This run uses the IHP SG13G2 PDK with a modified .lib file. The gates' delay, capacitance and power values were changed, so the results differ from those of the original IHP SG13G2. The other PDK files (.lef, .gds, wire RC) are unchanged.

**config.mk**
```make
export PLATFORM = ihp-sg13g2
export DESIGN_NAME = vga_sync_decoder
export DESIGN_NICKNAME = d
export VERILOG_FILES = /design/src/rtl/vga_sync_decoder.sv
export SDC_FILE = /design/constraint.sdc
export NUM_CORES = 1
export LEC_CHECK = 0
export BUFFER_PORTS_ARGS = -buffer_cell sg13g2_buf_1
export CORE_MARGIN = 20
export CORE_UTILIZATION = 45
export DETAILED_ROUTE_END_ITERATION = 10
export LIB_FILES = /design/modified/sg13g2_stdcell_typ_1p20V_25C.lib
export PLACE_DENSITY = 0.74
export SETUP_SLACK_MARGIN = 0.2
export SYNTH_ARGS = -nofsm -noshare
export SYNTH_HDL_FRONTEND = slang
export SYNTH_SLANG_ARGS = --single-unit
```
**constraint.sdc**
```tcl
create_clock -name clk -period 1.25 [get_ports clk]
set_clock_uncertainty 0.15 [all_clocks]
set_input_delay 0.1875 -clock clk [delete_from_list [all_inputs] [get_ports clk]]
set_output_delay 0.1875 -clock clk [all_outputs]
set_load 0.02 [all_outputs]
```
**src/rtl/vga_sync_decoder.sv**
```systemverilog
// vga_sync_decoder: receive-side VGA timing recovery. Samples HSYNC/VSYNC,
// rebuilds the horizontal/vertical pixel counters (2 clocks behind the
// generator), checks line/frame geometry and reports lock and display-enable.
module vga_sync_decoder #(
  parameter int H_VISIBLE    = 640,
  parameter int H_SYNC_START = 656,
  parameter int H_SYNC_W     = 96,
  parameter int H_TOTAL      = 800,
  parameter int V_VISIBLE    = 480,
  parameter int V_SYNC_START = 490,
  parameter int V_SYNC_W     = 2,
  parameter int V_TOTAL      = 525,
  parameter int LOCK_FRAMES  = 2
) (
  input  logic       clk,
  input  logic       reset,
  input  logic       enable,
  input  logic       HSYNC,
  input  logic       VSYNC,
  output logic [9:0] hori_cnt,
  output logic [9:0] vert_cnt,
  output logic       de,
  output logic       locked,
  output logic       err,
  output logic [7:0] err_cnt
);

  typedef enum logic [2:0] {IDLE, SEEK_H, SEEK_V, CHECK, LOCKED} state_t;

  // Geometry constants sized to the counters they are compared against.
  localparam logic [9:0] H_VIS  = 10'(H_VISIBLE);
  localparam logic [9:0] H_LAST = 10'(H_TOTAL - 1);
  localparam logic [9:0] H_LOAD = 10'(H_SYNC_START);
  localparam logic [9:0] H_PRE  = 10'(H_SYNC_START - 1);
  localparam logic [9:0] H_END  = 10'(H_SYNC_START + H_SYNC_W - 1);
  localparam logic [9:0] V_VIS  = 10'(V_VISIBLE);
  localparam logic [9:0] V_LAST = 10'(V_TOTAL - 1);
  localparam logic [9:0] V_LOAD = 10'(V_SYNC_START);
  localparam logic [9:0] V_PRE  = 10'(V_SYNC_START - 1);
  localparam logic [9:0] V_END  = 10'(V_SYNC_START + V_SYNC_W);
  localparam logic [7:0] GOOD_LAST = 8'(LOCK_FRAMES - 1);

  state_t     state;
  logic [7:0] good_frames;
  logic       s_h, s_v, s_h_d, s_v_d;
  logic       v_fall_pend, v_rise_pend;

  logic       h_fall, h_rise, v_fall, v_rise;
  logic       run, line_wrap, v_load, v_rise_due;
  logic       line_chk, frame_chk, h_err, v_err, any_err, lock_nxt;
  logic [9:0] hori_nxt, vert_nxt, vert_inc;

  assign h_fall = s_h_d & ~s_h;
  assign h_rise = ~s_h_d & s_h;
  assign v_fall = s_v_d & ~s_v;
  assign v_rise = ~s_v_d & s_v;

  // Next counter values, geometry checks and the lock decision for this edge.
  always_comb begin
    // NOTE: every signal gets a default first so no path leaves it unassigned (no latches).
    hori_nxt   = '0;
    vert_nxt   = '0;
    vert_inc   = '0;
    line_wrap  = 1'b0;
    v_load     = 1'b0;
    v_rise_due = 1'b0;
    run        = enable && (state != IDLE);
    if (run) begin
      // An HSYNC fall re-phases the line; the wrap is suppressed on that edge.
      line_wrap = (hori_cnt == H_LAST) && !h_fall;
      if (h_fall)                hori_nxt = H_LOAD;
      else if (hori_cnt == H_LAST) hori_nxt = '0;
      else                       hori_nxt = hori_cnt + 10'd1;
      vert_inc = (vert_cnt == V_LAST) ? '0 : vert_cnt + 10'd1;
      // A VSYNC edge seen on the wrap edge itself is honoured immediately.
      v_load     = line_wrap && (v_fall_pend || v_fall);
      v_rise_due = line_wrap && (v_rise_pend || v_rise);
      if (v_load)         vert_nxt = V_LOAD;
      else if (line_wrap) vert_nxt = vert_inc;
      else                vert_nxt = vert_cnt;
    end
    line_chk  = run && (state inside {SEEK_V, CHECK, LOCKED});
    frame_chk = run && (state inside {CHECK, LOCKED});
    h_err = line_chk && ((h_fall && (hori_cnt != H_PRE)) ||
                         (h_rise && (hori_cnt != H_END)));
    v_err = frame_chk && ((v_load && (vert_cnt != V_PRE)) ||
                          (v_rise_due && (vert_nxt != V_END)));
    any_err  = h_err || v_err;
    lock_nxt = run && !any_err &&
               ((state == LOCKED) ||
                ((state == CHECK) && v_load && (good_frames == GOOD_LAST)));
  end

  // Sync capture: one register stage plus a delayed copy for edge detection.
  always_ff @(posedge clk or negedge reset) begin
    if (!reset) begin
      // Idle level of both syncs is high, so reset must not fake a falling edge.
      s_h   <= 1'b1;
      s_h_d <= 1'b1;
      s_v   <= 1'b1;
      s_v_d <= 1'b1;
    end else begin
      // NOTE: sequential state uses non-blocking assignments so every register sees pre-edge values.
      s_h   <= HSYNC;
      s_h_d <= s_h;
      s_v   <= VSYNC;
      s_v_d <= s_v;
    end
  end

  // Counters, display enable, error pulse/count and pending VSYNC edges.
  always_ff @(posedge clk or negedge reset) begin
    if (!reset) begin
      hori_cnt    <= '0;
      vert_cnt    <= '0;
      de          <= 1'b0;
      err         <= 1'b0;
      err_cnt     <= '0;
      v_fall_pend <= 1'b0;
      v_rise_pend <= 1'b0;
    end else begin
      hori_cnt <= hori_nxt;
      vert_cnt <= vert_nxt;
      de       <= lock_nxt && (hori_nxt < H_VIS) && (vert_nxt < V_VIS);
      err      <= any_err;
      if (any_err && (err_cnt != 8'hFF)) err_cnt <= err_cnt + 8'd1;
      if (!run || line_wrap) begin
        v_fall_pend <= 1'b0;
        v_rise_pend <= 1'b0;
      end else begin
        if (v_fall) v_fall_pend <= 1'b1;
        if (v_rise) v_rise_pend <= 1'b1;
      end
    end
  end

  // Lock FSM: seek line phase, seek frame phase, count clean frames, locked.
  always_ff @(posedge clk or negedge reset) begin
    if (!reset) begin
      state       <= IDLE;
      good_frames <= '0;
      locked      <= 1'b0;
    end else begin
      locked <= lock_nxt;
      if (!enable) begin
        state       <= IDLE;
        good_frames <= '0;
      end else if (any_err) begin
        state       <= SEEK_H;
        good_frames <= '0;
      end else begin
        case (state)
          IDLE:   state <= SEEK_H;
          SEEK_H: if (h_fall) state <= SEEK_V;
          SEEK_V: if (v_load) begin
            state       <= CHECK;
            good_frames <= '0;
          end
          CHECK:  if (v_load) begin
            if (good_frames == GOOD_LAST) state <= LOCKED;
            else good_frames <= good_frames + 8'd1;
          end
          LOCKED: state <= LOCKED;
          default: state <= IDLE;
        endcase
      end
    end
  end

endmodule

```
**ihp-sg13g2_excerpts/config.mk**
```make
# Some lines of ihp-sg13g2/config.mk
# The design's config.mk overrides what is set with ?=.
export DONT_USE_CELLS += \
sg13g2_lgcp_1 \
sg13g2_sighold \
sg13g2_slgcp_1 \
sg13g2_dfrbp_2
export CORE_MARGIN ?= 17.5
export PLACE_DENSITY ?= 0.65
export MIN_ROUTING_LAYER    ?= Metal2
export MAX_ROUTING_LAYER    ?= Metal5
```
**ihp-sg13g2_excerpts/tech.lef**
```lef
# Some lines of ihp-sg13g2/lef/sg13g2_tech.lef
LAYER Metal1
  TYPE ROUTING ;
  DIRECTION HORIZONTAL ;
  PITCH 0.42 ;
  WIDTH 0.16 ;
END Metal1
LAYER Metal2
  TYPE ROUTING ;
  DIRECTION VERTICAL ;
  PITCH 0.48 ;
  WIDTH 0.20 ;
END Metal2
LAYER Metal3
  TYPE ROUTING ;
  DIRECTION HORIZONTAL ;
  PITCH 0.42 ;
  WIDTH 0.20 ;
END Metal3
LAYER Metal4
  TYPE ROUTING ;
  DIRECTION VERTICAL ;
  PITCH 0.48 ;
  WIDTH 0.20 ;
END Metal4
LAYER Metal5
  TYPE ROUTING ;
  DIRECTION HORIZONTAL ;
  PITCH 0.42 ;
  WIDTH 0.20 ;
END Metal5
# Some lines of ihp-sg13g2/lef/sg13g2_stdcell.lef
SITE CoreSite
  CLASS CORE ;
  SIZE 0.48 BY 3.78 ;
END CoreSite
```
**ihp-sg13g2_excerpts/setRC.tcl**
```tcl
# Some lines of ihp-sg13g2/setRC.tcl
# Resistance in kohm and capacitance in pF, per um of wire. Final timing uses extracted values instead.
set_layer_rc -layer Metal2 -resistance 2.53519E-03 -capacitance 1.69121E-04
set_layer_rc -layer Metal3 -resistance 1.54329E-03 -capacitance 1.82832E-04
set_layer_rc -layer Metal4 -resistance 6.31424E-04 -capacitance 1.66454E-04
set_layer_rc -layer Metal5 -resistance 6.84051E-04 -capacitance 8.57431E-05
set_wire_rc -signal -resistance 2.07259E-03 -capacitance 1.73072E-04
set_wire_rc -clock -resistance 2.48603E-03 -capacitance 1.44812E-04
```
**ihp-sg13g2_excerpts/modified/cells.lib**
```liberty
/* modified .lib: these are not the original PDK's values */
/* An excerpt, not the whole library; the values are the modified ones that the flow read. Cells:
   for some kinds of gate, the type with the most instances after synthesis of run 1. Some cells of
   the worst setup path after layout of run 1 are included. Some of that path's arcs have their
   delay table, with only the index points near the path's slews and loads. Of an arc's conditions,
   only those that set its delay on the path are kept. Further tables are examples, with their first
   few index points only. Everything else is left out. */
/* /design/modified/sg13g2_stdcell_typ_1p20V_25C.lib (modified) */
library (sg13g2_stdcell_typ_1p20V_25C) {
  delay_model : table_lookup;
  capacitive_load_unit (1,pf);
  leakage_power_unit : "1pW";
  time_unit : "1ns";
  voltage_unit : "1V";
  nom_voltage : 1.2;
  power_lut_template (POWER_7x7ds1) {
    variable_1 : input_transition_time;
    variable_2 : total_output_net_capacitance;
  }
  lu_table_template (TIMING_DELAY_7x7ds1) {
    variable_1 : input_net_transition;
    variable_2 : total_output_net_capacitance;
  }
  power_lut_template (passive_POWER_7x1ds1) {
    variable_1 : input_transition_time;
  }
  cell (sg13g2_a21oi_1) {
    area : 9.072;
    cell_leakage_power : 214.072;
    pin (Y) {
      direction : "output";
      function : "!((A1*A2)+B1)";
    }
    pin (A1) {
      direction : "input";
      capacitance : 0.00295364;
      rise_capacitance : 0.0029262;
      fall_capacitance : 0.00298108;
    }
    pin (A2) {
      direction : "input";
      capacitance : 0.0029885;
      rise_capacitance : 0.0030339;
      fall_capacitance : 0.0029431;
    }
    pin (B1) {
      direction : "input";
      capacitance : 0.00282072;
      rise_capacitance : 0.00288982;
      fall_capacitance : 0.00275163;
    }
  }
  cell (sg13g2_a221oi_1) {
    area : 14.5152;
    pin (Y) {
      direction : "output";
      function : "!((A1*A2)+(B1*B2)+C1)";
      timing () {
        related_pin : "B1";
        timing_sense : negative_unate;
        timing_type : combinational;
        when : "(A1 * !A2 * B2 * !C1)";
        cell_rise (TIMING_DELAY_7x7ds1) {
          index_1 ("0.0186, 0.0966, 0.174");
          index_2 ("0.001, 0.0234, 0.039");
          values ( \
            "0.0782572, 0.24291, 0.355705", \
            "0.100126, 0.267279, 0.380564", \
            "0.116101, 0.288572, 0.402141" \
          );
        }
      }
    }
    pin (A1) {
      direction : "input";
      capacitance : 0.00290722;
      rise_capacitance : 0.00288242;
      fall_capacitance : 0.00293201;
    }
    pin (A2) {
      direction : "input";
      capacitance : 0.00294242;
      rise_capacitance : 0.00298974;
      fall_capacitance : 0.00289511;
    }
    pin (B1) {
      direction : "input";
      capacitance : 0.00286604;
      rise_capacitance : 0.00285789;
      fall_capacitance : 0.00287419;
    }
    pin (B2) {
      direction : "input";
      capacitance : 0.00296018;
      rise_capacitance : 0.00302354;
      fall_capacitance : 0.00289682;
    }
    pin (C1) {
      direction : "input";
      capacitance : 0.00279878;
      rise_capacitance : 0.0028747;
      fall_capacitance : 0.00272286;
    }
  }
  cell (sg13g2_and2_1) {
    area : 9.072;
    cell_leakage_power : 258.707;
    pin (X) {
      direction : "output";
      function : "(A*B)";
      timing () {
        related_pin : "A";
        timing_sense : positive_unate;
        timing_type : combinational;
        cell_rise (TIMING_DELAY_7x7ds1) {
          index_1 ("0.0186, 0.0966");
          index_2 ("0.001, 0.0234");
          values ( \
            "0.0351377, 0.0715935", \
            "0.0521982, 0.0891699" \
          );
        }
      }
    }
    pin (A) {
      direction : "input";
      capacitance : 0.00211032;
      rise_capacitance : 0.00211183;
      fall_capacitance : 0.00210881;
    }
    pin (B) {
      direction : "input";
      capacitance : 0.00210498;
      rise_capacitance : 0.00214928;
      fall_capacitance : 0.00206067;
    }
  }
  cell (sg13g2_buf_1) {
    area : 7.2576;
    cell_leakage_power : 150.031;
    pin (X) {
      direction : "output";
      function : "A";
    }
    pin (A) {
      direction : "input";
      capacitance : 0.0026029;
      rise_capacitance : 0.00263664;
      fall_capacitance : 0.00256916;
    }
  }
  cell (sg13g2_buf_2) {
    area : 9.072;
    pin (X) {
      direction : "output";
      function : "A";
      timing () {
        related_pin : "A";
        timing_sense : positive_unate;
        timing_type : combinational;
        cell_rise (TIMING_DELAY_7x7ds1) {
          index_1 ("0.0186, 0.0966, 0.174");
          index_2 ("0.001, 0.0468");
          values ( \
            "0.0285948, 0.064363", \
            "0.0476893, 0.0840087", \
            "0.0600438, 0.0971188" \
          );
        }
      }
    }
    pin (A) {
      direction : "input";
      capacitance : 0.00301215;
      rise_capacitance : 0.00306245;
      fall_capacitance : 0.00296185;
    }
  }
  cell (sg13g2_dfrbpq_1) {
    area : 48.9888;
    cell_leakage_power : 750.459;
    pin (Q) {
      direction : "output";
      function : "IQ";
    }
    pin (CLK) {
      direction : "input";
      capacitance : 0.00249271;
      rise_capacitance : 0.00267242;
      fall_capacitance : 0.00228306;
      internal_power () {
        rise_power (passive_POWER_7x1ds1) {
          index_1 ("0.0186, 0.0966, 0.174");
          values ( \
            "0.0104945, 0.0101275, 0.0101526" \
          );
        }
      }
    }
    pin (D) {
      direction : "input";
      capacitance : 0.00127766;
      rise_capacitance : 0.00126858;
      fall_capacitance : 0.00128675;
    }
    pin (RESET_B) {
      direction : "input";
      capacitance : 0.00457799;
      rise_capacitance : 0.00458693;
      fall_capacitance : 0.00457054;
    }
    ff (IQ,IQN) {
      clear : "RESET_B'";
      clocked_on : "CLK";
      next_state : "D";
    }
  }
  cell (sg13g2_dfrbpq_2) {
    area : 50.8032;
    pin (Q) {
      direction : "output";
      function : "IQ";
      timing () {
        related_pin : "CLK";
        timing_sense : non_unate;
        timing_type : rising_edge;
        cell_rise (TIMING_DELAY_7x7ds1) {
          index_1 ("0.0186, 0.0966");
          index_2 ("0.001, 0.0468");
          values ( \
            "0.0870891, 0.124407", \
            "0.106615, 0.143928" \
          );
        }
      }
    }
    pin (CLK) {
      direction : "input";
      capacitance : 0.00250115;
      rise_capacitance : 0.00268116;
      fall_capacitance : 0.00229114;
    }
    pin (D) {
      direction : "input";
      capacitance : 0.00128095;
      rise_capacitance : 0.001272;
      fall_capacitance : 0.00128992;
    }
    pin (RESET_B) {
      direction : "input";
      capacitance : 0.00461765;
      rise_capacitance : 0.00462697;
      fall_capacitance : 0.00460988;
    }
    ff (IQ,IQN) {
      clear : "RESET_B'";
      clocked_on : "CLK";
      next_state : "D";
    }
  }
  cell (sg13g2_inv_1) {
    area : 5.4432;
    cell_leakage_power : 122.226;
    pin (Y) {
      direction : "output";
      function : "!(A)";
      timing () {
        related_pin : "A";
        timing_sense : negative_unate;
        timing_type : combinational;
        cell_rise (TIMING_DELAY_7x7ds1) {
          index_1 ("0.0186, 0.0966, 0.174");
          index_2 ("0.001, 0.0234, 0.039");
          values ( \
            "0.0156292, 0.0645216, 0.0973841", \
            "0.0302734, 0.096808, 0.13098", \
            "0.0375891, 0.122383, 0.16054" \
          );
        }
      }
    }
    pin (A) {
      direction : "input";
      capacitance : 0.0029248;
      rise_capacitance : 0.00297758;
      fall_capacitance : 0.00287202;
    }
  }
  cell (sg13g2_mux2_1) {
    area : 18.144;
    cell_leakage_power : 320.241;
    pin (X) {
      direction : "output";
      function : "(!S*A0)+(S*A1)";
      timing () {
        related_pin : "A0";
        timing_sense : positive_unate;
        timing_type : combinational;
        cell_rise (TIMING_DELAY_7x7ds1) {
          index_1 ("0.0186, 0.0966, 0.174");
          index_2 ("0.001, 0.0234");
          values ( \
            "0.0381036, 0.0721638", \
            "0.0552318, 0.0894524", \
            "0.0668874, 0.101539" \
          );
        }
      }
    }
    pin (A0) {
      direction : "input";
      capacitance : 0.00239127;
      rise_capacitance : 0.00242779;
      fall_capacitance : 0.00235475;
    }
    pin (A1) {
      direction : "input";
      capacitance : 0.00248076;
      rise_capacitance : 0.00251713;
      fall_capacitance : 0.0024444;
    }
    pin (S) {
      direction : "input";
      capacitance : 0.00434327;
      rise_capacitance : 0.00438307;
      fall_capacitance : 0.00430347;
    }
  }
  cell (sg13g2_nand2_1) {
    area : 7.2576;
    cell_leakage_power : 77.1833;
    pin (Y) {
      direction : "output";
      function : "!(A*B)";
    }
    pin (A) {
      direction : "input";
      capacitance : 0.00291479;
      rise_capacitance : 0.00295692;
      fall_capacitance : 0.00287266;
    }
    pin (B) {
      direction : "input";
      capacitance : 0.0030079;
      rise_capacitance : 0.00312699;
      fall_capacitance : 0.0028888;
    }
  }
  cell (sg13g2_nand4_1) {
    area : 10.8864;
    pin (Y) {
      direction : "output";
      function : "!(A*B*C*D)";
      timing () {
        related_pin : "D";
        timing_sense : negative_unate;
        timing_type : combinational;
        cell_fall (TIMING_DELAY_7x7ds1) {
          index_1 ("0.0186, 0.0966");
          index_2 ("0.001, 0.0234");
          values ( \
            "0.0738311, 0.232192", \
            "0.0968267, 0.258087" \
          );
        }
      }
    }
    pin (A) {
      direction : "input";
      capacitance : 0.00289974;
      rise_capacitance : 0.00293149;
      fall_capacitance : 0.00286798;
    }
    pin (B) {
      direction : "input";
      capacitance : 0.00304044;
      rise_capacitance : 0.00313805;
      fall_capacitance : 0.00294283;
    }
    pin (C) {
      direction : "input";
      capacitance : 0.00305936;
      rise_capacitance : 0.0031698;
      fall_capacitance : 0.00294892;
    }
    pin (D) {
      direction : "input";
      capacitance : 0.00302933;
      rise_capacitance : 0.00315248;
      fall_capacitance : 0.00290619;
    }
  }
  cell (sg13g2_nor2_1) {
    area : 7.2576;
    cell_leakage_power : 118.581;
    pin (Y) {
      direction : "output";
      function : "!(A+B)";
      internal_power () {
        related_pin : "B";
        rise_power (POWER_7x7ds1) {
          index_1 ("0.0186, 0.0966");
          index_2 ("0.001, 0.0234, 0.039");
          values ( \
            "0.0011594, 0.00137625, 0.00137755", \
            "0.0011161, 0.00124478, 0.00126322" \
          );
        }
      }
    }
    pin (A) {
      direction : "input";
      capacitance : 0.00334475;
      rise_capacitance : 0.0033134;
      fall_capacitance : 0.0033761;
    }
    pin (B) {
      direction : "input";
      capacitance : 0.00321097;
      rise_capacitance : 0.00329205;
      fall_capacitance : 0.00312987;
    }
  }
  cell (sg13g2_nor3_2) {
    area : 16.3296;
    pin (Y) {
      direction : "output";
      function : "!(A+B+C)";
      timing () {
        related_pin : "A";
        timing_sense : negative_unate;
        timing_type : combinational;
        cell_fall (TIMING_DELAY_7x7ds1) {
          index_1 ("0.0186, 0.0966");
          index_2 ("0.001, 0.0468, 0.078");
          values ( \
            "0.013399, 0.0413481, 0.0592294", \
            "0.0288729, 0.0654187, 0.0843953" \
          );
        }
      }
    }
    pin (A) {
      direction : "input";
      capacitance : 0.00633566;
      rise_capacitance : 0.0062633;
      fall_capacitance : 0.00640802;
    }
    pin (B) {
      direction : "input";
      capacitance : 0.00632698;
      rise_capacitance : 0.00632517;
      fall_capacitance : 0.00632878;
    }
    pin (C) {
      direction : "input";
      capacitance : 0.00612904;
      rise_capacitance : 0.00631747;
      fall_capacitance : 0.00594059;
    }
  }
  cell (sg13g2_o21ai_1) {
    area : 9.072;
    cell_leakage_power : 146.902;
    pin (Y) {
      direction : "output";
      function : "!((A1+A2)*B1)";
      timing () {
        related_pin : "A2";
        timing_sense : negative_unate;
        timing_type : combinational;
        cell_rise (TIMING_DELAY_7x7ds1) {
          index_1 ("0.0186, 0.0966, 0.174");
          index_2 ("0.001, 0.0234");
          values ( \
            "0.0502961, 0.186073", \
            "0.0755918, 0.216713", \
            "0.0933461, 0.246644" \
          );
        }
      }
      internal_power () {
        related_pin : "B1";
        rise_power (POWER_7x7ds1) {
          index_1 ("0.0186, 0.0966, 0.174");
          index_2 ("0.001, 0.0234");
          values ( \
            "0.00157079, 0.00204713", \
            "0.00142854, 0.00182821", \
            "0.00156606, 0.00169404" \
          );
        }
      }
    }
    pin (A1) {
      direction : "input";
      capacitance : 0.00384357;
      rise_capacitance : 0.00394917;
      fall_capacitance : 0.00373797;
    }
    pin (A2) {
      direction : "input";
      capacitance : 0.00380828;
      rise_capacitance : 0.0040214;
      fall_capacitance : 0.00359517;
    }
    pin (B1) {
      direction : "input";
      capacitance : 0.00365898;
      rise_capacitance : 0.00376157;
      fall_capacitance : 0.00355639;
    }
  }
  cell (sg13g2_or2_1) {
    area : 9.072;
    cell_leakage_power : 235.535;
    pin (X) {
      direction : "output";
      function : "(A+B)";
      timing () {
        related_pin : "A";
        timing_sense : positive_unate;
        timing_type : combinational;
        cell_rise (TIMING_DELAY_7x7ds1) {
          index_1 ("0.0186, 0.0966");
          index_2 ("0.001, 0.0234");
          values ( \
            "0.030438, 0.0660641", \
            "0.0505064, 0.0864151" \
          );
        }
      }
    }
    pin (A) {
      direction : "input";
      capacitance : 0.00269094;
      rise_capacitance : 0.00268064;
      fall_capacitance : 0.00270123;
    }
    pin (B) {
      direction : "input";
      capacitance : 0.00250386;
      rise_capacitance : 0.00256037;
      fall_capacitance : 0.00244734;
    }
  }
  cell (sg13g2_xnor2_1) {
    area : 14.5152;
    cell_leakage_power : 222.034;
    pin (Y) {
      direction : "output";
      function : "!(A^B)";
    }
    pin (A) {
      direction : "input";
      capacitance : 0.00618397;
      rise_capacitance : 0.00622048;
      fall_capacitance : 0.00614746;
    }
    pin (B) {
      direction : "input";
      capacitance : 0.00559714;
      rise_capacitance : 0.00562057;
      fall_capacitance : 0.00557371;
    }
  }
  cell (sg13g2_xor2_1) {
    area : 14.5152;
    pin (X) {
      direction : "output";
      function : "(A^B)";
      timing () {
        related_pin : "B";
        timing_sense : positive_unate;
        timing_type : combinational;
        when : "!A";
        cell_fall (TIMING_DELAY_7x7ds1) {
          index_1 ("0.0186, 0.0966");
          index_2 ("0.001, 0.0234, 0.039");
          values ( \
            "0.0558655, 0.0978944, 0.122176", \
            "0.0774028, 0.120428, 0.144918" \
          );
        }
      }
    }
    pin (A) {
      direction : "input";
      capacitance : 0.0063198;
      rise_capacitance : 0.00639502;
      fall_capacitance : 0.00624457;
    }
    pin (B) {
      direction : "input";
      capacitance : 0.00564917;
      rise_capacitance : 0.00573845;
      fall_capacitance : 0.0055599;
    }
  }
}
```
# results with the modified .lib
* Yosys cells after proc, flatten, opt, wreduce, memory -nomap -nowiden
Cells that the tools add are included.
** Cells by class
- Reduce and logical (&&, ||, !) cells :: 37
- Bitwise gates (word level) :: 8
- Mux-type cells :: 27
- Magnitude comparators :: 2
- Eq/ne operators :: 18
- Add/subtract/negate cells :: 4
** Operators with widths (count)
- two-way mux 10 bit :: 7
- two-way mux 8 bit :: 5
- adder 10 x 1 -> 10 bit (second input constant) :: 2
- equality test 10 bit (second input constant) :: 2
- inequality test 10 bit (second input constant) :: 2
- inequality test 10 x 9 -> 1 bit (second input constant) :: 2
- logical AND 1 bit :: 19
- two-way mux 3 bit :: 6
- adder 8 x 1 -> 8 bit (second input constant) :: 2
- inequality test 4 bit (second input constant) :: 4
- one-hot mux 8 bit (2 select lines) :: 1
- one-hot mux 3 bit (5 select lines) :: 1
- less-than comparator 10 bit (second input constant) :: 1
- less-than comparator 10 x 9 -> 1 bit (second input constant) :: 1
- equality test 8 x 1 -> 1 bit (second input constant) :: 1
- inequality test 8 bit (second input constant) :: 1
- AND reduction 4 bit :: 2
- logical OR 1 bit :: 7
- two-way mux 1 bit :: 7
- equality test 3 x 2 -> 1 bit (second input constant) :: 2
- nonzero test 2 bit :: 3
- nonzero test 3 bit :: 2
- AND 1 bit :: 4
- inequality test 4 x 1 -> 1 bit (second input constant) :: 1
- other kinds (6) :: 11
** Word-level totals
- Output and inout bits :: 31
- Register bits :: 48
- Bits of input ports :: 5
- Word-level logic and storage cells :: 110

* Longest topological paths before layout
Gate-level depths: netlist of run 1.
- Word-level depth :: 17
- Gate-level depth with buffers :: 11
- Mapped depth without buffers :: 8

* Worst setup path after synthesis of run 1
OpenSTA, ideal clock, no wires.
- Kind :: reg2reg
- Start point :: register hori_cnt[2]
- End point :: register err_cnt[6]
- Clock period less this slack :: 1304 ps
- Slack :: -54 ps
- Arrival time :: 1095 ps
- Buffers on the path :: 2
- Library setup time :: 59 ps
- Data required time :: 1041 ps
- Cell stages (with the launch flop) :: 11
- Cells stage by stage :: dfrbpq_1 nand4_1 or4_1 buf_2 or4_1 a22oi_1 nand4_1 o21ai_1 buf_2 nor3_1 mux2_1
** On the way
- Longest elaborated chain between the ends :: 11
- Elaborated cells on any way between the ends :: 22
- Those cells by class :: eq/ne: 4; mux: 5; reduce/logical: 13
** Ends and longest elaborated chain
- start: declaration :: RTL line 20 : output logic [9:0] hori_cnt,
- start signal: assignment :: RTL line 122 : hori_cnt <= hori_nxt;
- equality test 10 bit :: RTL line 70 : line_wrap = (hori_cnt == H_LAST) && !h_fall;
- logical AND 1 bit :: RTL line 70
- two-way mux 10 bit or logical AND 1 bit (tied branches) :: RTL line 79, 76
- two-way mux 10 bit :: RTL line 78 : if (v_load) vert_nxt = V_LOAD;
- two-way mux 10 bit :: RTL line 68 : if (run) begin
- inequality test 10 x 9 -> 1 bit :: RTL line 87 : (v_rise_due && (vert_nxt != V_END)));
- logical AND 1 bit :: RTL line 87
- logical OR 1 bit :: RTL line 86 : v_err = frame_chk && ((v_load && (vert_cnt != V_PRE)) ||
- logical AND 1 bit :: RTL line 86
- logical OR 1 bit * :: RTL line 88 : any_err = h_err || v_err;
- logical AND 1 bit * :: RTL line 126 : if (any_err && (err_cnt != 8'hFF)) err_cnt <= err_cnt + 8'd1;
- end signal: assignment :: RTL line 126
- end: declaration :: RTL line 25 : output logic [7:0] err_cnt
Mark *: on every way between the ends. The rest lies on a longest branch, timed or not.
A chain may end at the register's enable or synchronous reset.

* Worst setup path in the final report of run 1
- Start point :: register vert_cnt[2]
- End point :: register err_cnt[1]
** On the way
- Longest elaborated chain between the ends :: 11
- Elaborated cells on any way between the ends :: 14
- Those cells by class :: add/sub: 1; eq/ne: 3; mux: 4; reduce/logical: 6
** Ends and longest elaborated chain
- start: declaration :: RTL line 21 : output logic [9:0] vert_cnt,
- start signal: assignment :: RTL line 123 : vert_cnt <= vert_nxt;
- adder 10 x 1 -> 10 bit or equality test 10 bit (tied branches) :: RTL line 74 : vert_inc = (vert_cnt == V_LAST) ? '0 : vert_cnt + 10'd1;
- two-way mux 10 bit :: RTL line 74
- two-way mux 10 bit :: RTL line 79 : else if (line_wrap) vert_nxt = vert_inc;
- two-way mux 10 bit :: RTL line 78
- two-way mux 10 bit :: RTL line 68
- inequality test 10 x 9 -> 1 bit :: RTL line 87
- logical AND 1 bit :: RTL line 87
- logical OR 1 bit * :: RTL line 86
- logical AND 1 bit * :: RTL line 86
- logical OR 1 bit * :: RTL line 88
- logical AND 1 bit * :: RTL line 126
Marked as above.

* Use of the excerpt's cells after synthesis of run 1
** Cells by type
- dfrbpq_1 :: count 48, total area 2351.5 um2
- nor2_1 :: count 36, total area 261.3 um2
- nand2_1 :: count 29, total area 210.5 um2
- o21ai_1 :: count 27, total area 244.9 um2
- a21oi_1 :: count 19, total area 172.4 um2
- inv_1 :: count 19, total area 103.4 um2
- nand4_1 :: count 14, total area 152.4 um2
- and2_1 :: count 12, total area 108.9 um2
- buf_1 :: count 10, total area 72.6 um2
- or2_1 :: count 9, total area 81.6 um2
- xnor2_1 :: count 8, total area 116.1 um2
- xor2_1 :: count 7, total area 101.6 um2
- a221oi_1 :: count 5, total area 72.6 um2
- mux2_1 :: count 4, total area 72.6 um2
- buf_2 :: count 2, total area 18.1 um2
- nor3_2 :: count 1, total area 16.3 um2
- types not in the excerpt (15) :: count 89, total area 927.0 um2
- total :: count 339, total area 5083.8 um2

* Cell delays on the worst setup path of the routed design of run 1
With extracted wires. A load is pins plus wire; the timer also models wire resistance, so a delay can differ from the table's value at that load.
** Start of the path
- Kind :: reg2reg
- Launch clock arrival :: 0.1118 ns
** Arcs
- dfrbpq_2 :: pins CLK->Q, edges rise->rise, input wire delay 0.0000 ns, slew at the input 0.0239 ns, output load 0.0124 pF, cell delay 0.0976 ns, arrival at the output 0.2095 ns
- nand4_1 :: pins D->Y, edges rise->fall, input wire delay 0.0002 ns, slew at the input 0.0202 ns, output load 0.0077 pF, cell delay 0.1218 ns, arrival at the output 0.3315 ns
- buf_2 :: pins A->X, edges fall->fall, input wire delay 0.0001 ns, slew at the input 0.1043 ns, output load 0.0134 pF, cell delay 0.0595 ns, arrival at the output 0.3911 ns
- nand3_1 :: pins B->Y, edges fall->rise, input wire delay 0.0001 ns, slew at the input 0.0179 ns, output load 0.0051 pF, cell delay 0.0364 ns, arrival at the output 0.4277 ns
- nand3_1 :: pins B->Y, edges rise->fall, input wire delay 0.0000 ns, slew at the input 0.0449 ns, output load 0.0053 pF, cell delay 0.0788 ns, arrival at the output 0.5065 ns
- buf_2 :: pins A->X, edges fall->fall, input wire delay 0.0000 ns, slew at the input 0.0619 ns, output load 0.0128 pF, cell delay 0.0495 ns, arrival at the output 0.5560 ns
- a221oi_1 :: pins B1->Y, edges fall->rise, input wire delay 0.0003 ns, slew at the input 0.0168 ns, output load 0.0054 pF, cell delay 0.1100 ns, arrival at the output 0.6663 ns
- buf_2 :: pins A->X, edges rise->rise, input wire delay 0.0000 ns, slew at the input 0.1100 ns, output load 0.0111 pF, cell delay 0.0578 ns, arrival at the output 0.7242 ns
- nand4_1 :: pins C->Y, edges rise->fall, input wire delay 0.0001 ns, slew at the input 0.0188 ns, output load 0.0060 pF, cell delay 0.1056 ns, arrival at the output 0.8299 ns
- o21ai_1 :: pins A2->Y, edges fall->rise, input wire delay 0.0001 ns, slew at the input 0.0980 ns, output load 0.0067 pF, cell delay 0.1117 ns, arrival at the output 0.9416 ns
- buf_2 :: pins A->X, edges rise->rise, input wire delay 0.0001 ns, slew at the input 0.0924 ns, output load 0.0308 pF, cell delay 0.0700 ns, arrival at the output 1.0117 ns
- buf_8 :: pins A->X, edges rise->rise, input wire delay 0.0006 ns, slew at the input 0.0374 ns, output load 0.0355 pF, cell delay 0.0399 ns, arrival at the output 1.0521 ns
- nor3_2 :: pins A->Y, edges rise->fall, input wire delay 0.0005 ns, slew at the input 0.0157 ns, output load 0.0086 pF, cell delay 0.0174 ns, arrival at the output 1.0701 ns
- xor2_1 :: pins B->X, edges fall->fall, input wire delay 0.0001 ns, slew at the input 0.0268 ns, output load 0.0026 pF, cell delay 0.0610 ns, arrival at the output 1.1313 ns
** At the end point
- Arrival time :: 1.1313 ns
- Data required time :: 1.1509 ns
- Slack :: 0.0196 ns

# results with the modified .lib
==> results of run 1 <==
==> stage by stage <==
stage	hold slack, ns	util, %	instance area (um2)
2_1_floorplan	-0.0472	-	5130
3_3_place_gp	-0.0431	52.4	5680
3_5_place_dp	-0.0418	52.4	5680
4_1_cts	0.0123	56.1	6070
5_1_grt	0.0175	56.6	6130
6_report	0.0129	56.6	6130
==> cell families after synthesis <==
kind of cell | after synthesis | share of synthesized area (%)
buffers and inverters | 31 | 3.82
AO/OA/AOI/OAI | 57 | 11.0
flip-flops | 48 | 46.3
AND/OR/NAND/NOR | 184 | 33.3
multiplexers | 4 | 1.43
XOR/XNOR | 15 | 4.28
==> registers in the layout (all words and copies together) (netlist names) <==
register	count
s_h_d	1
s_v	1
v_fall_pend	1
v_rise_pend	1
err_cnt	8
s_v_d	1
vert_cnt	10
state	3
good_frames	8
de	1
locked	1
err	1
hori_cnt	10
s_h	1
==> synthesized netlist by cell type <==
master     n  area, um2
o21ai_1   27        245
nor2_2     1       10.9
and3_1     3       38.1
and2_1    12        109
buf_1     10       72.6
nand3_1   15        136
a22oi_1    5       54.2
or4_1      3       43.5
or3_1      1       12.7
nor3_2     1       16.3
a221oi_1   5       72.6
a21oi_1   19        172
or2_1      9       81.6
nand4_1   14        152
nand2b_1  14        127
and4_1     5       72.6
nor2b_1    7       63.5
nor4_1     8       87.1
nor4_2     1       21.8
nor3_1    19        172
nand2_1   29        210
nor2_1    36        261
inv_1     19        103
nand3b_1   5       63.5
xor2_1     7        102
dfrbpq_1  48       2350
buf_2      2       18.1
or2_2      1       10.9
mux2_1     4       72.6
xnor2_1    8        116
a21o_1     1       12.7
==> layout make-up <==
| cell class | count | area (um2) | share of cell area, % |
|---|---|---|---|
| clock buffers | 16 | 181 | 2.96 |
| inverters | 19 | 109 | 1.78 |
| multi-input cells | 260 | 2630 | 42.9 |
| flip-flops and latches | 48 | 2360 | 38.6 |
| repair buffers | 103 | 847 | 13.8 |
==> final timing paths <==
path / start / cells after the start / slack, ns / endpoint
max: vert_cnt[2]$_DFF_PN0_ / 13 / 0.02 / err_cnt[1]$_DFFE_PN0P_
min in group asynchronous: reset / 1 / 0.09 / hori_cnt[4]$_DFF_PN0_
max in group asynchronous: reset / 3 / 0.63 / err_cnt[1]$_DFFE_PN0P_
max reg2reg: vert_cnt[2]$_DFF_PN0_ / 13 / 0.02 / err_cnt[1]$_DFFE_PN0P_
min reg2reg: err_cnt[1]$_DFFE_PN0P_ / 1 / 0.01 / err_cnt[1]$_DFFE_PN0P_
min: err_cnt[1]$_DFFE_PN0P_ / 1 / 0.01 / err_cnt[1]$_DFFE_PN0P_
==> layer usage <==
metal   routed length, um  global-route usage [%]  vias up
Metal1                  -                       -     1435
Metal2               5690                    18.7     1253
Metal3               4420                    9.74       87
Metal4                500                   0.216        0
Metal5                  0                       0        -
==> repair_timing <==
item,in CTS,in global routing
gates resized for setup,12,13
pin swaps,13,11
hold endpoints to repair,5,0
setup buffers,10,2
endpoints found under the setup margin,22,23
hold buffers,5,0
==> worst max-delay path, stage by stage (launching register included) <==
cell and delay [ns]:
dfrbpq_2 0.10, nand4_1 0.12, buf_2 0.06, nand3_1 0.04
nand3_1 0.08, buf_2 0.05, a221oi_1 0.11, buf_2 0.06
nand4_1 0.11, o21ai_1 0.11, buf_2 0.07, buf_8 0.04
nor3_2 0.02, xor2_1 0.06
==> power groups by stage <==
stage	registers (mW)	logic, mW	clock network, mW
detailed placement	2.21	0.413	0
floorplan	2.26	0.198	0
finish	2.20	0.447	0.528
global placement	2.20	0.405	0
CTS	2.20	0.435	0.548
global route	2.21	0.492	0.611
==> run summary, run 1 <==
Flop pwr share: 69.3%
dpl ws: 0.0283 ns
clock-pin slew on the worst setup and hold paths: 0.02 ns
drt wl/cell: 23.8 um
wirelength, routed: 10.6 mm
CORE AREA: 10800 um2
Startpoint Class: flop
final hold vios: 0
Cells after DPL: 413
Initial DRC Count: 218
Total GRT Usage: 6.88%
Die Ht: 146 um
worst skew pair latency: 0.11 ns
GRT overflow: 0
Max Clk Rate: 813 MHz
Lkg Pwr: 495 nW
total design power: 3.17 mW
CTS buffer count: 9
worst vdd ir: 7830 uV
Worst-Margin Slew: 0.203 ns
Mapped Nets: 344
Switching Share: 23.0%
Vias: 2775
Setup CP Type: reg2reg
antenna violation net count after detailed routing: 0
Final setup violation count: 0
Worst Path Required: 1.15 ns
CP Max Fanout: 6
commonest non-fill, non-tap cell in the layout: buf_1
PwrDens: 518 nW/um2
initial antenna violation count: 0
Pre-antenna DRT Iters: 5
Clk network pwr share: 16.6%
RePlAce Congestion: 0.498
Max Slew Vio Count: 0
fin crit share: 98.4%
Synth Warn #: 1
sequential share of the synthesized area: 46.3%
die footprint: 21400 um2
FILL cells: 603
Vias/cell: 6.22
vias in the first global route: 2702
most frequent cells in the layout: buf_1 (91), dfrbpq_1 (42), nor2_1 (33)
Finished Layout Cells: 446
Combinational Power Share: 14.1%
drt drc: 0
detailed placement HPWL: 7.90 mm
n_taps: 0
Die Width: 146 um
Clock Tree Root: buf_4
max-fanout violation count: 0
switching power: 0.730 mW
Distinct cells, synth: 31
P_int: 2.44 mW
final net count: 446
Clock Sinks: 48
# diodes: 0
worst min-delay path category: reg2reg
TNS Setup: 0 ns
Starting Density: 47.0%
max-cap violation count: 0
max_slew headroom: 91.9%
Area Overhead vs Synth: 20.5%
I/O pin count: 36
Port Buffers: 35
post-layout min period: 1.23 ns
status: completed
slack of the critical path: 0.0196 ns
synthesized area: 5080 um2
first-pass GRT wire length: 17.0 mm
Clock Path Buffers: 2
largest net degree at the start of global routing: 9
cell count after synthesis: 339
WP data arrival: 1.13 ns
Cell Rows: 27
RSZ-0062 raised after global routing: true
ratio of cells with drive above 1 in the final layout: 11.2%
syn avg cell area: 15.0 um2
H-tree Lvls: 3
Yosys reg bits: 48
crit end category: flop
TritonCTS clock tree: built
No activity file was read; power rests on OpenSTA's default activity.
==> run 2, diff against run 1 <==
--- a/config.mk
+++ b/config.mk
@@ -11,7 +11,9 @@
 export DETAILED_ROUTE_END_ITERATION = 10
 export LIB_FILES = /design/modified/sg13g2_stdcell_typ_1p20V_25C.lib
 export PLACE_DENSITY = 0.74
+export REMOVE_ABC_BUFFERS = 1
 export SETUP_SLACK_MARGIN = 0.2
+export SKIP_CTS_REPAIR_TIMING = 1
 export SYNTH_ARGS = -nofsm -noshare
 export SYNTH_HDL_FRONTEND = slang
 export SYNTH_SLANG_ARGS = --single-unit
# results with the modified .lib
==> run summary, run 2 (synthesis results as in run 1) <==
Flop pwr share: 70.9% (was 69.3%)
Vias/cell: 6.27 (was 6.22)
post-layout min period: 1.24 ns (was 1.23 ns)
wirelength, routed: 10.4 mm (was 10.6 mm)
first-pass GRT wire length: 15.9 mm (was 17.0 mm)
final net count: 452 (was 446)
crit end category: flop (unchanged)
Die Ht: 146 um (unchanged)
Cell Rows: 27 (unchanged)
max-fanout violation count: 0 (unchanged)
drt drc: 0 (unchanged)
ratio of cells with drive above 1 in the final layout: 10.3% (was 11.2%)
antenna violation net count after detailed routing: 0 (unchanged)
Starting Density: 47.0% (unchanged)
Finished Layout Cells: 445 (was 446)
die footprint: 21400 um2 (unchanged)
Final setup violation count: 0 (unchanged)
Clock Tree Root: buf_4 (unchanged)
n_taps: 0 (unchanged)
H-tree Lvls: 3 (unchanged)
Clock Path Buffers: 2 (unchanged)
largest net degree at the start of global routing: 9 (unchanged)
Clk network pwr share: 15.1% (was 16.6%)
Switching Share: 22.4% (was 23.0%)
Cells after DPL: 416 (was 413)
worst min-delay path category: reg2reg (unchanged)
fin crit share: 98.9% (was 98.4%)
clock-pin slew on the worst setup and hold paths: 0.02 ns (about the same)
RSZ-0062 raised after global routing: true (unchanged)
Initial DRC Count: 197 (was 218)
worst vdd ir: 6280 uV (was 7830 uV)
RePlAce Congestion: 0.493 (was 0.498)
Lkg Pwr: 498 nW (was 495 nW)
I/O pin count: 36 (unchanged)
slack of the critical path: 0.0139 ns (was 0.0196 ns)
final hold vios: 0 (unchanged)
Hold Slack: 0.00952 ns (was 0.0129 ns)
vias in the first global route: 2615 (was 2702)
CP Max Fanout: 8 (was 6)
Vias: 2789 (was 2775)
Max Clk Rate: 809 MHz (was 813 MHz)
CORE AREA: 10800 um2 (unchanged)
P_int: 2.40 mW (was 2.44 mW)
Area Overhead vs Synth: 20.2% (was 20.5%)
TritonCTS clock tree: built (unchanged)
# diodes: 0 (unchanged)
Combinational Power Share: 14.0% (was 14.1%)
worst skew pair latency: 0.11 ns (about the same)
detailed placement HPWL: 7.79 mm (was 7.90 mm)
PwrDens: 506 nW/um2 (was 518 nW/um2)
status: completed (unchanged)
initial antenna violation count: 0 (unchanged)
Worst Path Required: 1.15 ns (about the same)
GRT overflow: 0 (unchanged)
Port Buffers: 35 (unchanged)
dpl ws: 0.00309 ns (was 0.0283 ns)
Startpoint Class: flop (unchanged)
Largest regs: hori_cnt (10), vert_cnt (10) (unchanged)
CTS buffer count: 9 (unchanged)
Setup CP Type: reg2reg (unchanged)
Worst-Margin Slew: 0.290 ns (was 0.203 ns)
Max Slew Vio Count: 0 (unchanged)
max_slew headroom: 88.4% (was 91.9%)
WP data arrival: 1.14 ns (was 1.13 ns)
commonest non-fill, non-tap cell in the layout: buf_1 (unchanged)
Clock Sinks: 48 (unchanged)
drt wl/cell: 23.3 um (was 23.8 um)
most frequent cells in the layout: buf_1 (89), dfrbpq_1 (48), nor2_1 (34) (was buf_1 (91), dfrbpq_1 (42), nor2_1 (33))
Pre-antenna DRT Iters: 4 (was 5)
switching power: 0.692 mW (was 0.730 mW)
Die Width: 146 um (unchanged)
Total GRT Usage: 6.38% (was 6.88%)
max-cap violation count: 0 (unchanged)
[run 2: changes by cell type in the layout (fill, tap and decap cells not counted), moves of 2 or more]
| cell | change |
|---|---|
| buf_4 | +2 |
| dfrbpq_2 | -6 |
| buf_1 | -2 |
| nor3_1 | +3 |
| dfrbpq_1 | +6 |
| nor3_2 | -3 |
[run 2: routing by layer]
| metal | wire length [um] | vias to the layer above | GRT usage [%] |
|---|---|---|---|
| Metal5 | 0 | - | 0 |
| Metal4 | 476 | 0 | 0 |
| Metal3 | 4550 | 106 | 10.0 |
| Metal2 | 5320 | 1242 | 16.3 |
| Metal1 | - | 1441 | - |
[run 2: power by group through the flow]
stage | clock, mW | sequential (mW) | combinational, mW
floorplan | 0 | 2.26 | 0.190
global placement | 0 | 2.20 | 0.405
detailed placement | 0 | 2.21 | 0.410
CTS | 0.482 | 2.20 | 0.411
global route | 0.542 | 2.21 | 0.480
finish | 0.468 | 2.19 | 0.431
[run 2: cell type report]
class | count | area (um2)
sequential | 48 | 2350
timing repair buffer | 109 | 896
inverter | 19 | 103
fill | 602 | 4720
multi-input combinational | 260 | 2630
clock buffer | 9 | 131
[run 2: path summary, 6_finish.rpt]
| check | start | end | slack [ns] | depth (start not counted) |
|---|---|---|---|---|
| setup / recovery | hori_cnt[0]$_DFF_PN0_ | err_cnt[4]$_DFFE_PN0P_ | 0.01 | 12 |
| hold / removal | err_cnt[1]$_DFFE_PN0P_ | err_cnt[1]$_DFFE_PN0P_ | 0.01 | 1 |
| setup reg to reg | hori_cnt[0]$_DFF_PN0_ | err_cnt[4]$_DFFE_PN0P_ | 0.01 | 12 |
| hold reg to reg | err_cnt[1]$_DFFE_PN0P_ | err_cnt[1]$_DFFE_PN0P_ | 0.01 | 1 |
| max in group asynchronous | reset | err_cnt[4]$_DFFE_PN0P_ | 0.67 | 3 |
| min in group asynchronous | reset | good_frames[0]$_DFFE_PN0P_ | 0.04 | 1 |
[run 2: metrics by stage]
| step | setup TNS [ns] | cell area, um2 | power, mW | util, % |
|---|---|---|---|---|
| 2_1_floorplan | -2.49 | 4990 | 2.45 | - |
| 3_3_place_gp | 0 | 5660 | 2.61 | 52.3 |
| 3_5_place_dp | 0 | 5660 | 2.62 | 52.3 |
| 4_1_cts | -0.0109 | 5790 | 3.09 | 53.5 |
| 5_1_grt | -0.387 | 6110 | 3.23 | 56.4 |
| 6_report | 0 | 6110 | 3.09 | 56.4 |
[run 2: worst max-delay path, cell delays in order (launching register included)]
cell	delay, ns
dfrbpq_1	0.09
nand4_1	0.09
buf_2	0.06
or4_1	0.11
buf_2	0.04
or4_1	0.09
a22oi_1	0.11
nand4_1	0.13
o21ai_1	0.12
buf_2	0.07
buf_8	0.04
or2_2	0.04
a21oi_2	0.04
